`config.mk`:
```
export PLATFORM = asap7
export DESIGN_NAME = matmul_tile_scheduler
export DESIGN_NICKNAME = d
export VERILOG_FILES = /design/src/rtl/matmul_tile_scheduler.sv
export SDC_FILE = /design/constraint.sdc
export NUM_CORES = 1
export LEC_CHECK = 0
export ABC_AREA = 0
export BUFFER_PORTS_ARGS = -buffer_cell BUFx2_ASAP7_75t_R
export CAP_MARGIN = 20
export CELL_PAD_IN_SITES_DETAIL_PLACEMENT = 1
export CELL_PAD_IN_SITES_GLOBAL_PLACEMENT = 2
export CORE_UTILIZATION = 41
export CORNER = BC
export CTS_BUF_LIST = BUFx8_ASAP7_75t_R
export DETAILED_ROUTE_END_ITERATION = 12
export GPL_ROUTABILITY_DRIVEN = 0
export PLACE_DENSITY = 0.95
export SETUP_SLACK_MARGIN = 2.0
export SYNTH_ARGS = -nofsm -noshare
export SYNTH_HDL_FRONTEND = slang
export SYNTH_SLANG_ARGS = --single-unit
```
`constraint.sdc`:
```
# times in ps, capacitances in fF
create_clock -name clk -period 590 [get_ports clk]
set_input_delay 29.5 -clock clk [delete_from_list [all_inputs] [get_ports clk]]
set_output_delay 29.5 -clock clk [all_outputs]
set_load 2 [all_outputs]
```
`src/rtl/matmul_tile_scheduler.sv`:
```
// Tile sequencer for the systolic matmul datapath. It walks every output tile
// in row-major order, issues the BRAM reads for each inner-dimension step,
// waits for the accumulated tile, and hands it downstream with valid/ready.
module matmul_tile_scheduler #(
    parameter int BLOCK_SIZE        = 2,
    parameter int INNER_DIMENSION   = 4,
    parameter int I_OUTER_DIMENSION = 8,
    parameter int W_OUTER_DIMENSION = 6,
    parameter int NUM_CORES         = 2,
    parameter int ADDR_WIDTH_I      = 3,
    parameter int ADDR_WIDTH_W      = 3,
    parameter int CNT_WIDTH         = 16
) (
    input  logic                    clk,
    input  logic                    rst,
    input  logic                    start,
    output logic                    busy,
    output logic                    done,
    output logic                    in_enb,
    output logic [ADDR_WIDTH_I-1:0] in_addrb,
    output logic                    wb_enb,
    output logic [ADDR_WIDTH_W-1:0] wb_addrb,
    output logic                    core_en,
    output logic                    core_load,
    input  logic                    core_step_done,
    input  logic                    core_acc_valid,
    output logic                    acc_clr,
    output logic                    out_valid,
    input  logic                    out_ready,
    output logic [CNT_WIDTH-1:0]    out_row,
    output logic [CNT_WIDTH-1:0]    out_col,
    output logic [CNT_WIDTH-1:0]    tiles_done,
    output logic                    protocol_err
);

    localparam int K_STEPS   = INNER_DIMENSION / BLOCK_SIZE;
    localparam int ROW_TILES = I_OUTER_DIMENSION / (BLOCK_SIZE * NUM_CORES);
    localparam int COL_TILES = W_OUTER_DIMENSION / BLOCK_SIZE;

    localparam logic [CNT_WIDTH-1:0] K_LAST   = CNT_WIDTH'(K_STEPS - 1);
    localparam logic [CNT_WIDTH-1:0] ROW_LAST = CNT_WIDTH'(ROW_TILES - 1);
    localparam logic [CNT_WIDTH-1:0] COL_LAST = CNT_WIDTH'(COL_TILES - 1);
    localparam logic [CNT_WIDTH-1:0] K_MUL    = CNT_WIDTH'(K_STEPS);
    localparam logic [CNT_WIDTH-1:0] ONE      = CNT_WIDTH'(1);

    typedef enum logic [2:0] {
        S_IDLE,
        S_FETCH,
        S_LOAD,
        S_WAIT_STEP,
        S_WAIT_ACC,
        S_OUTPUT,
        S_CLEAR,
        S_DONE
    } state_t;

    state_t                  state_q, state_d;
    logic [CNT_WIDTH-1:0]    k_q, k_d;
    logic [CNT_WIDTH-1:0]    row_q, row_d;
    logic [CNT_WIDTH-1:0]    col_q, col_d;
    logic [CNT_WIDTH-1:0]    tiles_q, tiles_d;
    logic                    acc_seen_q, acc_seen_d;
    logic                    err_q, err_d;

    logic                    busy_q, done_q, in_enb_q, wb_enb_q;
    logic                    core_en_q, core_load_q, acc_clr_q, out_valid_q;
    logic [ADDR_WIDTH_I-1:0] in_addrb_q;
    logic [ADDR_WIDTH_W-1:0] wb_addrb_q;

    // Next-state, counter and error-flag logic.
    always_comb begin
        state_d    = state_q;
        k_d        = k_q;
        row_d      = row_q;
        col_d      = col_q;
        tiles_d    = tiles_q;
        acc_seen_d = acc_seen_q;
        err_d      = err_q;

        // Stray core pulses only raise the sticky error; the FSM ignores them.
        if (core_step_done && state_q != S_WAIT_STEP) begin
            err_d = 1'b1;
        end
        if (core_acc_valid && state_q != S_WAIT_STEP && state_q != S_WAIT_ACC) begin
            err_d = 1'b1;
        end

        case (state_q)
            S_IDLE: begin
                if (start) begin
                    state_d    = S_FETCH;
                    k_d        = '0;
                    row_d      = '0;
                    col_d      = '0;
                    tiles_d    = '0;
                    acc_seen_d = 1'b0;
                end
            end
            S_FETCH: state_d = S_LOAD;
            S_LOAD:  state_d = S_WAIT_STEP;
            S_WAIT_STEP: begin
                if (core_step_done) begin
                    if (k_q != K_LAST) begin
                        k_d     = k_q + ONE;
                        state_d = S_FETCH;
                    end else begin
                        k_d        = '0;
                        state_d    = S_WAIT_ACC;
                        // Result may arrive together with the last step.
                        acc_seen_d = core_acc_valid;
                    end
                end
            end
            S_WAIT_ACC: begin
                if (acc_seen_q || core_acc_valid) begin
                    acc_seen_d = 1'b0;
                    state_d    = S_OUTPUT;
                end
            end
            S_OUTPUT: begin
                if (out_ready) begin
                    tiles_d = tiles_q + ONE;
                    state_d = S_CLEAR;
                end
            end
            S_CLEAR: begin
                if (row_q == ROW_LAST && col_q == COL_LAST) begin
                    state_d = S_DONE;
                end else begin
                    state_d = S_FETCH;
                    if (col_q == COL_LAST) begin
                        col_d = '0;
                        row_d = row_q + ONE;
                    end else begin
                        col_d = col_q + ONE;
                    end
                end
            end
            S_DONE:  state_d = S_IDLE;
            default: state_d = S_IDLE;
        endcase
    end

    // State, counters and registered outputs decoded from the next state.
    always_ff @(posedge clk) begin
        if (rst) begin
            state_q     <= S_IDLE;
            k_q         <= '0;
            row_q       <= '0;
            col_q       <= '0;
            tiles_q     <= '0;
            acc_seen_q  <= 1'b0;
            err_q       <= 1'b0;
            busy_q      <= 1'b0;
            done_q      <= 1'b0;
            in_enb_q    <= 1'b0;
            wb_enb_q    <= 1'b0;
            in_addrb_q  <= '0;
            wb_addrb_q  <= '0;
            core_en_q   <= 1'b0;
            core_load_q <= 1'b0;
            acc_clr_q   <= 1'b0;
            out_valid_q <= 1'b0;
        end else begin
            state_q     <= state_d;
            k_q         <= k_d;
            row_q       <= row_d;
            col_q       <= col_d;
            tiles_q     <= tiles_d;
            acc_seen_q  <= acc_seen_d;
            err_q       <= err_d;
            busy_q      <= (state_d != S_IDLE) && (state_d != S_DONE);
            done_q      <= (state_d == S_DONE);
            in_enb_q    <= (state_d == S_FETCH);
            wb_enb_q    <= (state_d == S_FETCH);
            if (state_d == S_FETCH) begin
                in_addrb_q <= ADDR_WIDTH_I'(k_d + K_MUL * row_d);
                wb_addrb_q <= ADDR_WIDTH_W'(k_d + K_MUL * col_d);
            end
            core_en_q   <= (state_d == S_FETCH) || (state_d == S_LOAD) ||
                           (state_d == S_WAIT_STEP) || (state_d == S_WAIT_ACC);
            core_load_q <= (state_d == S_LOAD);
            acc_clr_q   <= (state_d == S_CLEAR);
            out_valid_q <= (state_d == S_OUTPUT);
        end
    end

    assign busy         = busy_q;
    assign done         = done_q;
    assign in_enb       = in_enb_q;
    assign in_addrb     = in_addrb_q;
    assign wb_enb       = wb_enb_q;
    assign wb_addrb     = wb_addrb_q;
    assign core_en      = core_en_q;
    assign core_load    = core_load_q;
    assign acc_clr      = acc_clr_q;
    assign out_valid    = out_valid_q;
    assign out_row      = row_q;
    assign out_col      = col_q;
    assign tiles_done   = tiles_q;
    assign protocol_err = err_q;

endmodule
```
==> PnR_summary.wiki, run 1 <==
{| class="wikitable"
! Metric !! Value
|-
| Leakage power summed over all cells || 0.0447 uW
|-
| Max-capacitance violation count || 0
|-
| Initial Utilization || 42.0%
|-
| Busiest metal layer after global routing || M2
|-
| Share of the clock period used by the worst path after layout || 50.6%
|-
| Number of distinct library cells after synthesis || 35
|-
| Kind of critical path || flop to flop
|-
| Source of the worst register-to-register timing path || state_q[2]
|-
| Cell taking the most area after synthesis || DFFHQNx1
|-
| Dominant cells by area after synthesis || DFFHQNx1 (37%), AND3x1 (5.8%), NAND2x1 (5.6%)
|-
| Overall fraction of global-route tracks in use || 7.55%
|-
| Number of endpoints failing setup at the final stage || 0
|-
| Startpoint of the lowest-slack hold path || rst
|-
| Half-perimeter wire length after placement || 959 microns
|-
| Fillers || 1005
|-
| I/O pins || 69
|-
| Startpoint type of the worst setup path || flop
|-
| Vias after detailed routing || 4542
|-
| Syn_area_per_cell || 0.125 sq um
|-
| Max Clk Rate || 3350 MHz
|-
| Width of the die || 14.4 microns
|-
| Post-CTS clock slew at the launch and capture registers of the worst setup and hold paths || 13 ps
|-
| Utilization after layout || 47.5%
|-
| First-pass iteration count of the detailed router || 4
|-
| Worst ir drop on vdd || 1320 uV
|-
| Arrival time worst endpoint || 338 ps
|-
| Clock Skews || 3.30 ps
|-
| Level count of the clock H-tree || 3
|-
| Setup bufs post-CTS || 0
|-
| Inserted Clock Buffers || 9
|-
| Hold violation count in the final report || 0
|-
| R2R Path End || out_row[12]
|-
| DR iter-0 viols || 109
|-
| Worst Setup End Kind || flop
|-
| Longest individual stage delay on the worst path || 82 ps
|-
| Number of diodes added for antenna fixing || 0
|-
| Clock tree buffer depth || 2
|-
| Number of nets in the layout || 567
|-
| Root buf cell || BUFx8
|-
| Start point of the critical path || state_q[2]
|-
| Area growth from synthesis to layout || 13.2%
|-
| Final routed wire length divided by cell count || 1.92 microns
|-
| Cells on worst reg2reg path || 3
|-
| Yosys reg bits || 81
|-
| Class of the most critical hold timing path || input pin to flop
|-
| Number of global-route vias before repair || 4416
|-
| Setup total negative slack || 0 ps
|-
| First-pass GRT wire length || 2.07 mm
|-
| Max-slew headroom at the worst pin || 34.1%
|-
| Remaining antenna violation count || 0
|-
| Final Critical Period || 298 ps
|-
| Run status || completed
|-
| Maximum fanout encountered on the critical timing path || 40
|-
| Total of hold buffers inserted after clock tree synthesis || 0
|-
| TritonCTS clock tree || done
|-
| Share of Yosys cell area claimed by the top area cell type || 37.5%
|-
| CTS-repair resized insts || 0
|-
| Number of clock sinks || 81
|-
| Total wirelength of the detailed-routed design || 1.26 mm
|-
| Endpoint of the worst hold-timing path || tiles_done[14]
|-
| Cell family with most CP delay || simple AND/OR/NAND/NOR gates
|-
| Post-synth design cell area || 63.0 sq um
|-
| Highest-count cells in the layout ignoring fill and taps || DFFHQNx1 (81), INVx1 (75), BUFx2 (68), AND3x1 (42), NAND2x1 (40)
|-
| Worst EP required || 630 ps
|-
| Pin count of the biggest net entering global routing || 41
|-
| Worst reg2reg setup slack || 292 ps
|-
| Global-route track usage on M2 || 17.5%
|-
| Instance count of the mapped netlist || 503
|-
| Worst path cell trace || AND4x1 -> NOR2x1 -> OA211x2
|-
| Synthesized net count || 509
|-
| Number of synthesis warnings || 1
|-
| Number of pins exceeding their max-slew limit in the final report || 0
|-
| Total gr overflow || 0
|-
| Later-pin clock latency in the skew report || 42 ps
|-
| Power per Cell Area || 6100 nW/um^2
|-
| M4 global-route usage || 1.93%
|-
| Max stage delay cell, worst path || NOR2x1
|-
| M3 routing resource usage after global routing || 14.0%
|-
| Number of placement rows || 45
|-
| Count of buffer and inverter cells on the critical path || 0
|-
| Core box area || 150 sq um
|-
| Number of port buffers || 68
|-
| Count of cells along the worst hold path || 2
|-
| Average vias per placed instance || 6.92
|-
| Sequential share of the synthesized area || 37.5%
|-
| Die extent in y || 14.4 microns
|-
| Commonest non-fill, non-tap cell in the layout || DFFHQNx1
|-
| Remaining design rule violation count || 0
|-
| Slew at the pin closest to its max-slew limit || 211 ps
|-
| Share of post-route cells with drive strength above 1 || 31.3%
|-
| Total die area || 207 sq um
|-
| RSZ-0062 raised after global routing || false
|}
==> synth_stat cells, drive strengths merged <==
library cell,n
AND2,26
AND3,42
AND4,14
AND5,12
AO21,20
AO211,4
AO22,1
AO31,2
AO32,1
AOI21,11
AOI22,1
AOI221,2
BUF,21
DFFHQN,81
INV,77
NAND2,40
NAND3,2
NOR2,9
NOR3,1
OA21,14
OA211,13
OAI21,15
OR2,13
OR3,30
OR4,22
OR5,9
XNOR2,12
XOR2,8
==> layout make-up <==
type	instances	area [sq um]	share of cell area (%)
tap	90	2.62	3.68
timing repair buffer	68	4.96	6.95
multi-input combinational	324	34.3	48.1
clock inverter	6	0.700	0.981
sequential	81	23.6	33.1
clock buffer	10	1.75	2.45
inverter	77	3.40	4.76
==> power breakdown <==
part | switching, uW | total, uW | internal [uW]
clock network | 80.7 | 163 | 82.4
registers | 5.61 | 220 | 214
logic | 31.1 | 52.4 | 21.3
==> worst max-delay path by stage <==
stage / slack (ps) / cells past startpoint / end
finish: 292 / 3 / out_row[12]
floorplan: 348 / 7 / out_col[15]
CTS: 296 / 3 / out_row[12]
detailed placement: 291 / 3 / out_row[12]
global placement: 295 / 3 / out_col[4]
global route: 282 / 3 / out_col[4]
==> worst register-to-register path, stage delays in order (launching register included) <==
cell and delay (ps):
DFFHQNx1 82, AND4x1 47, NOR2x1 83, OA211x2 85
==> per-stage QoR <==
| stage | area (sq um) | power (uW) | setup slack (ps) | hold WS (ps) | cells |
|---|---|---|---|---|---|
| final | 71.3 | 435 | 292 | 16.3 | 656 |
| after global routing | 71.3 | 448 | 282 | 15.3 | 656 |
| after floorplan | 63.0 | 273 | 348 | 41.2 | 503 |
| after global placement | 68.9 | 278 | 295 | 42.6 | 640 |
| after detailed placement | 68.9 | 279 | 291 | 43.7 | 640 |
| after CTS | 71.3 | 437 | 296 | 15.7 | 656 |
==> routing by layer <==
layer	vias to the layer above	wire [microns]
M5	0	55
M3	184	591
M2	2461	540
M4	50	75
M7	-	0
M6	0	0
M1	1847	-
==> logic make-up (layout without fill, tap and decap cells) <==
kind of cell / count (synthesis) / after routing / synth area share [%]
DFF: 81 / 81 / 37.5
and+or+nand+nor: 220 / 220 / 33.5
AOI/OAI and AO/OA: 84 / 84 / 15.8
xor gates and xnor gates: 20 / 20 / 5.16
buffers and inverters: 98 / 161 / 8.14
==> state kept, by name, summed over array words and instances, names as in the netlist, 2 cells and up <==
| name | count |
|---|---|
| k_q | 16 |
| out_col | 16 |
| in_addrb | 3 |
| state_q | 3 |
| out_row | 16 |
| wb_addrb | 2 |
| tiles_done | 16 |
(Power assumes the default switching activity.)
==> run 2, diff against run 1 <==
CORE_UTILIZATION = 38   (was 41)
PLACE_DENSITY = 0.91   (was 0.95)
clock period = 280 ps   (was 590 ps; I/O delays follow)
==> run 2 against run 1 <==
Setup slack got worse by 270 ps. Largest cell class unchanged. Clock power increased by 110%. Critical endpoint is now wb_addrb[2]. Sequential share of layout area down 0.59 points. Non-clock buffer count rose by 17.
==> PnR_summary.wiki, run 2 (same netlist as run 1, synthesis figures left out) <==
{| class="wikitable"
! Metric !! Value
|-
| First-pass iteration count of the detailed router || 4
|-
| Worst path cell trace || INVx2 -> AND3x1 -> AND3x1 -> NAND2x1 -> AO21x1 -> XOR2x2 -> OA211x2
|-
| Total gr overflow || 0
|-
| Longest individual stage delay on the worst path || 54 ps
|-
| Clock tree buffer depth || 2
|-
| Later-pin clock latency in the skew report || 43 ps
|-
| Wire length on M2 || 551 microns
|-
| Wire length on M4 || 84 microns
|-
| Run status || completed
|-
| Share of the clock period used by the worst path after layout || 93.6%
|-
| Root buf cell || BUFx8
|-
| Level count of the clock H-tree || 3
|-
| Average vias per placed instance || 6.93
|-
| Post-route insts no fill || 677
|-
| Worst EP required || 314 ps
|-
| Most frequent cell on the critical path || AND3x1
|-
| Final routed wire length divided by cell count || 1.97 microns
|-
| Worst Setup End Kind || flop
|-
| Register area || 23.6 sq um
|-
| Total chip power || 915 uW
|-
| Clock Skews || 3.45 ps
|-
| Post-CTS clock slew at the launch and capture registers of the worst setup and hold paths || 13 ps
|-
| Vias after detailed routing || 4689
|-
| M3 wire len || 648 microns
|-
| Arrival time worst endpoint || 296 ps
|-
| Final Critical Period || 262 ps
|-
| Worst setup slack after layout || 18.0 ps
|-
| Commonest non-fill, non-tap cell in the layout || DFFHQNx1
|-
| I/O pins || 69
|-
| Overall fraction of global-route tracks in use || 7.42%
|-
| Hold slack || 4.06 ps
|-
| Max Clk Rate || 3820 MHz
|-
| Slew at the pin closest to its max-slew limit || 90.3 ps
|-
| Count of cells along the worst hold path || 3
|-
| Die extent in y || 14.9 microns
|-
| Core box area || 163 sq um
|-
| Fillers || 1088
|-
| Initial Utilization || 38.6%
|-
| Placed cell count || 660
|-
| Number of clock sinks || 81
|-
| Share of post-route cells with drive strength above 1 || 32.9%
|-
| RSZ-0062 raised after global routing || false
|-
| Max-capacitance violation count || 0
|-
| First-pass GRT wire length || 2.17 mm
|-
| Half-perimeter wire length after placement || 1.02 mm
|-
| Max-slew headroom at the worst pin || 71.8%
|-
| Number of port buffers || 68
|-
| Setup total negative slack || 0 ps
|-
| CTS-repair resized insts || 0
|-
| Total die area || 221 sq um
|-
| Int Pwr || 659 uW
|-
| Area growth from synthesis to layout || 15.2%
|-
| Remaining antenna violation count || 0
|-
| Max stage delay cell, worst path || DFFHQNx1
|-
| TritonCTS clock tree || done
|-
| DR iter-0 viols || 85
|-
| Gate power share || 13.1%
|-
| Leakage power summed over all cells || 0.0468 uW
|-
| Number of global-route vias before repair || 4545
|-
| Width of the die || 14.9 microns
|-
| Number of diodes added for antenna fixing || 0
|-
| Cells on worst reg2reg path || 7
|-
| Worst ir drop on vdd || 3600 uV
|-
| Remaining design rule violation count || 0
|-
| Startpoint type of the worst setup path || flop
|-
| Number of pins exceeding their max-slew limit in the final report || 0
|-
| Maximum fanout encountered on the critical timing path || 10
|-
| Switching pwr || 255 uW
|-
| Combined area of the multi-input logic cells || 34.3 sq um
|-
| Kind of critical path || flop to flop
|-
| Number of nets in the layout || 584
|-
| Hold violation count in the final report || 0
|-
| Total wirelength of the detailed-routed design || 1.33 mm
|-
| Fraction of power spent switching nets || 27.9%
|-
| Number of placement rows || 47
|-
| Class of the most critical hold timing path || input pin to flop
|-
| Proportion of power drawn by flip-flops and latches || 50.2%
|-
| Worst slack, placed || 17.3 ps
|-
| Clk network pwr share || 36.7%
|-
| Highest-count cells in the layout ignoring fill and taps || DFFHQNx1 (81), INVx1 (77), BUFx2 (69), AND3x1 (42), NAND2x1 (40)
|-
| Pin count of the biggest net entering global routing || 23
|-
| Inserted Clock Buffers || 9
|-
| Power per Cell Area || 12600 nW/um^2
|-
| Number of endpoints failing setup at the final stage || 0
|}
==> run 2: cell types whose count changed in the layout (fill, tap and decap cells not counted), sizes merged <==
cell,previous run,this run
BUF,78,94
INV,82,84
CKINVDC,1,0
==> run 2: area by class of cell <==
type | instances | area share (%)
Multi-Input combinational cell | 324 | 47.2
Inverter | 77 | 4.68
Clock inverter | 7 | 0.803
Sequential cell | 81 | 32.5
Timing Repair Buffer | 85 | 8.85
Clock buffer | 9 | 2.17
Tap cell | 94 | 3.77
==> run 2: metrics by stage <==
stage	instance area, sq um	util (%)
floorplan	63.0	-
detailed placement	70.4	43.2
finish	72.6	44.5
CTS	72.6	44.5
global route	72.6	44.5
global placement	70.4	43.2
==> run 2: per-layer routing <==
layer / GRT usage [%] / up-vias / part of all wire [%]
M3: 14.5 / 220 / 49
M1: - / 1880 / -
M7: 0 / - / 0
M2: 16.9 / 2538 / 41
M5: 2.94 / 0 / 3.5
M4: 1.73 / 51 / 6.3
M6: 0 / 0 / 0
==> run 2: power by group through the flow <==
stage                     Clock [uW]  Combinational [uW]  Sequential, uW
after CTS                        340                 120             459
after floorplan                    0                 104             471
after detailed placement           0                 120             474
after global routing             353                 126             459
after global placement             0                 119             473
final                            336                 120             459
==> run 2: final timing paths <==
check,to,from,slack [ps]
worst max-delay path,wb_addrb[2],state_q[1],18
worst min-delay path,out_valid,out_ready,4
worst max register to register,wb_addrb[2],state_q[1],18
worst min register to register,tiles_done[13],tiles_done[13],43
==> run 2: timing repair <==
action | 4_1_cts | 5_1_grt
setup buffers | 0 | 0
endpoints found under the hold margin | 1 | 0
hold buffers | 1 | 0
==> run 2: critical path, delay by kind of cell (launching register included) <==
kind	cells	cell delay [ps]
and+or+nand+nor	3	103
DFF	1	54
AOI/OAI and AO/OA	2	45
xor gates and xnor gates	1	26
buffers and inverters	1	22
==> run 3, diff against run 2 <==
RECOVER_POWER = 50   (was unset)
==> run 3 against run 2 <==
Maximum frequency rose by 0.54%. Non-clock buffer count did not move. Flip-flop and latch count did not move. Cell area fell by 0.20%. Count of clock-buffer cells in the layout did not move. Clock power barely moved. Register-to-register slack barely moved. Wire length fell by 0.15%. Sequential power barely moved. Critical path type unchanged.
==> PnR_summary.wiki, run 3 (same netlist as run 1, synthesis figures left out) <==
{| class="wikitable"
! Metric !! Value
|-
| Run status || completed
|-
| Average vias per placed instance || 6.93
|-
| Arrival time worst endpoint || 295 ps
|-
| Number of endpoints failing setup at the final stage || 0
|-
| Hold violation count in the final report || 0
|-
| Startpoint type of the worst setup path || flop
|-
| Endpoint of the worst hold-timing path || out_valid
|-
| Gate power share || 13.0%
|-
| I/O pins || 69
|-
| Inserted Clock Buffers || 9
|-
| Count of cells along the worst hold path || 3
|-
| Leakage power summed over all cells || 0.0463 uW
|-
| Share of the clock period used by the worst path after layout || 93.1%
|-
| Clk network pwr share || 36.7%
|-
| Max stage delay cell, worst path || DFFHQNx1
|-
| Worst reg2reg setup slack || 19 ps
|-
| Clock tree buffer depth || 2
|-
| Number of diodes added for antenna fixing || 0
|-
| TritonCTS clock tree || done
|-
| Longest individual stage delay on the worst path || 54 ps
|-
| Worst EP required || 314 ps
|-
| Maximum fanout encountered on the critical timing path || 10
|-
| First-pass GRT wire length || 2.17 mm
|-
| Setup total negative slack || 0 ps
|-
| Total die area || 221 sq um
|-
| Total gr overflow || 0
|-
| Area growth from synthesis to layout || 15.0%
|-
| Fillers || 1092
|-
| Start point of the critical path || state_q[1]
|-
| Number of placement rows || 47
|-
| Share of post-route cells with drive strength above 1 || 32.9%
|-
| Half-perimeter wire length after placement || 1.02 mm
|-
| Proportion of power drawn by flip-flops and latches || 50.2%
|-
| Standard cell area after detailed placement || 70.4 sq um
|-
| First-pass iteration count of the detailed router || 3
|-
| Initial Utilization || 38.6%
|-
| Startpoint of the lowest-slack hold path || out_ready
|-
| Class of the most critical hold timing path || input pin to flop
|-
| Post-CTS clock slew at the launch and capture registers of the worst setup and hold paths || 13 ps
|-
| Source of the worst register-to-register timing path || state_q[1]
|-
| Die extent in y || 14.9 microns
|-
| Later-pin clock latency in the skew report || 43 ps
|-
| Setup bufs post-CTS || 0
|-
| Width of the die || 14.9 microns
|-
| Number of global-route vias before repair || 4545
|-
| Max-capacitance violation count || 0
|-
| Total chip power || 914 uW
|-
| Cells on worst reg2reg path || 7
|-
| Overall fraction of global-route tracks in use || 7.42%
|-
| Worst ir drop on vdd || 3590 uV
|-
| Clock Skews || 3.40 ps
|-
| Number of pins exceeding their max-slew limit in the final report || 0
|-
| Fraction of power spent switching nets || 27.9%
|-
| Power per Cell Area || 12600 nW/um^2
|-
| Final routed wire length divided by cell count || 1.96 microns
|-
| CTS-repair resized insts || 0
|-
| Max Clk Rate || 3840 MHz
|-
| Root buf cell || BUFx8
|-
| DR iter-0 viols || 94
|-
| Most frequent cell on the critical path || AND3x1
|-
| Final Cell Area || 72.5 sq um
|-
| Int Pwr || 659 uW
|-
| Post-route insts no fill || 677
|-
| Remaining design rule violation count || 0
|-
| RSZ-0062 raised after global routing || false
|-
| Total wirelength of the detailed-routed design || 1.33 mm
|-
| Number of clock sinks || 81
|-
| Commonest non-fill, non-tap cell in the layout || DFFHQNx1
|-
| Highest-count cells in the layout ignoring fill and taps || DFFHQNx1 (81), BUFx2 (79), INVx1 (77), AND3x1 (42), NAND2x1 (40)
|-
| Core box area || 163 sq um
|-
| Slew at the pin closest to its max-slew limit || 92.2 ps
|-
| Worst Setup End Kind || flop
|-
| Switching pwr || 255 uW
|-
| Remaining antenna violation count || 0
|-
| Pin count of the biggest net entering global routing || 23
|-
| Worst path cell trace || INVx2 -> AND3x1 -> AND3x1 -> NAND2x1 -> AO21x1 -> XOR2x2 -> OA211x2
|-
| Kind of critical path || flop to flop
|-
| Number of port buffers || 68
|-
| Max-slew headroom at the worst pin || 71.2%
|-
| Placed cell count || 660
|-
| Final Critical Period || 261 ps
|-
| Level count of the clock H-tree || 3
|-
| Number of nets in the layout || 584
|-
| Vias after detailed routing || 4691
|-
| R2R Path End || wb_addrb[2]
|}
==> run 3: cell count changes in the layout (fill, tap and decap cells not counted) <==
cell   change
BUFx2     +10
BUFx3     -10
==> run 3: worst max-delay path, delay by kind of cell (launching register included) <==
| family | cells | cell delay [ps] |
|---|---|---|
| simple gates | 3 | 103 |
| xor+xnor | 1 | 26 |
| flops | 1 | 54 |
| compound gates | 2 | 45 |
| buf+inv | 1 | 22 |
==> run 3: layout make-up <==
cell class	instances	area (sq um)	share of cell area [%]
multi-input combinational	324	34.3	47.3
sequential	81	23.6	32.6
timing repair buffer	85	6.28	8.67
inverter	77	3.40	4.69
tap	94	2.74	3.78
clock buffer	9	1.57	2.17
clock inverter	7	0.583	0.805
==> run 3: metal layers <==
layer	track usage [%]	wire [microns]	vias up
M7	0	0	-
M6	0	0	0
M5	2.94	46	0
M4	1.73	79	48
M3	14.5	648	205
M2	16.9	555	2558
M1	-	-	1880
==> run 3: metrics by stage <==
| step | setup WS, ps | util, % | hold WS, ps |
|---|---|---|---|
| after floorplan | 38.3 | - | 29.7 |
| after global placement | 24.1 | 43.2 | 42.9 |
| after detailed placement | 17.3 | 43.2 | 43.3 |
| after CTS | 20.1 | 44.5 | 2.10 |
| after global routing | 9.90 | 44.4 | 3.60 |
| final | 19.5 | 44.4 | 4.63 |
==> run 3: timing repair <==
item / 4_1_cts / 5_1_grt
hold buffers: 1 / 0
hold endpoints to repair: 1 / 0
endpoints found under the setup margin: 0 / 0
==> run 3: worst max path at each step <==
stage,cells past startpoint,endpoint,slack [ps]
floorplan,7,out_col[15],38
finish,7,wb_addrb[2],19
CTS,7,wb_addrb[2],20
detailed placement,7,wb_addrb[2],17
global route,7,wb_addrb[2],10
global placement,7,wb_addrb[2],24
==> run 3: power by group through the flow <==
stage | clock network [uW] | logic [uW] | registers (uW)
finish | 335 | 119 | 459
global route | 353 | 125 | 459
CTS | 340 | 120 | 459
detailed placement | 0 | 120 | 474
global placement | 0 | 119 | 473
floorplan | 0 | 104 | 471
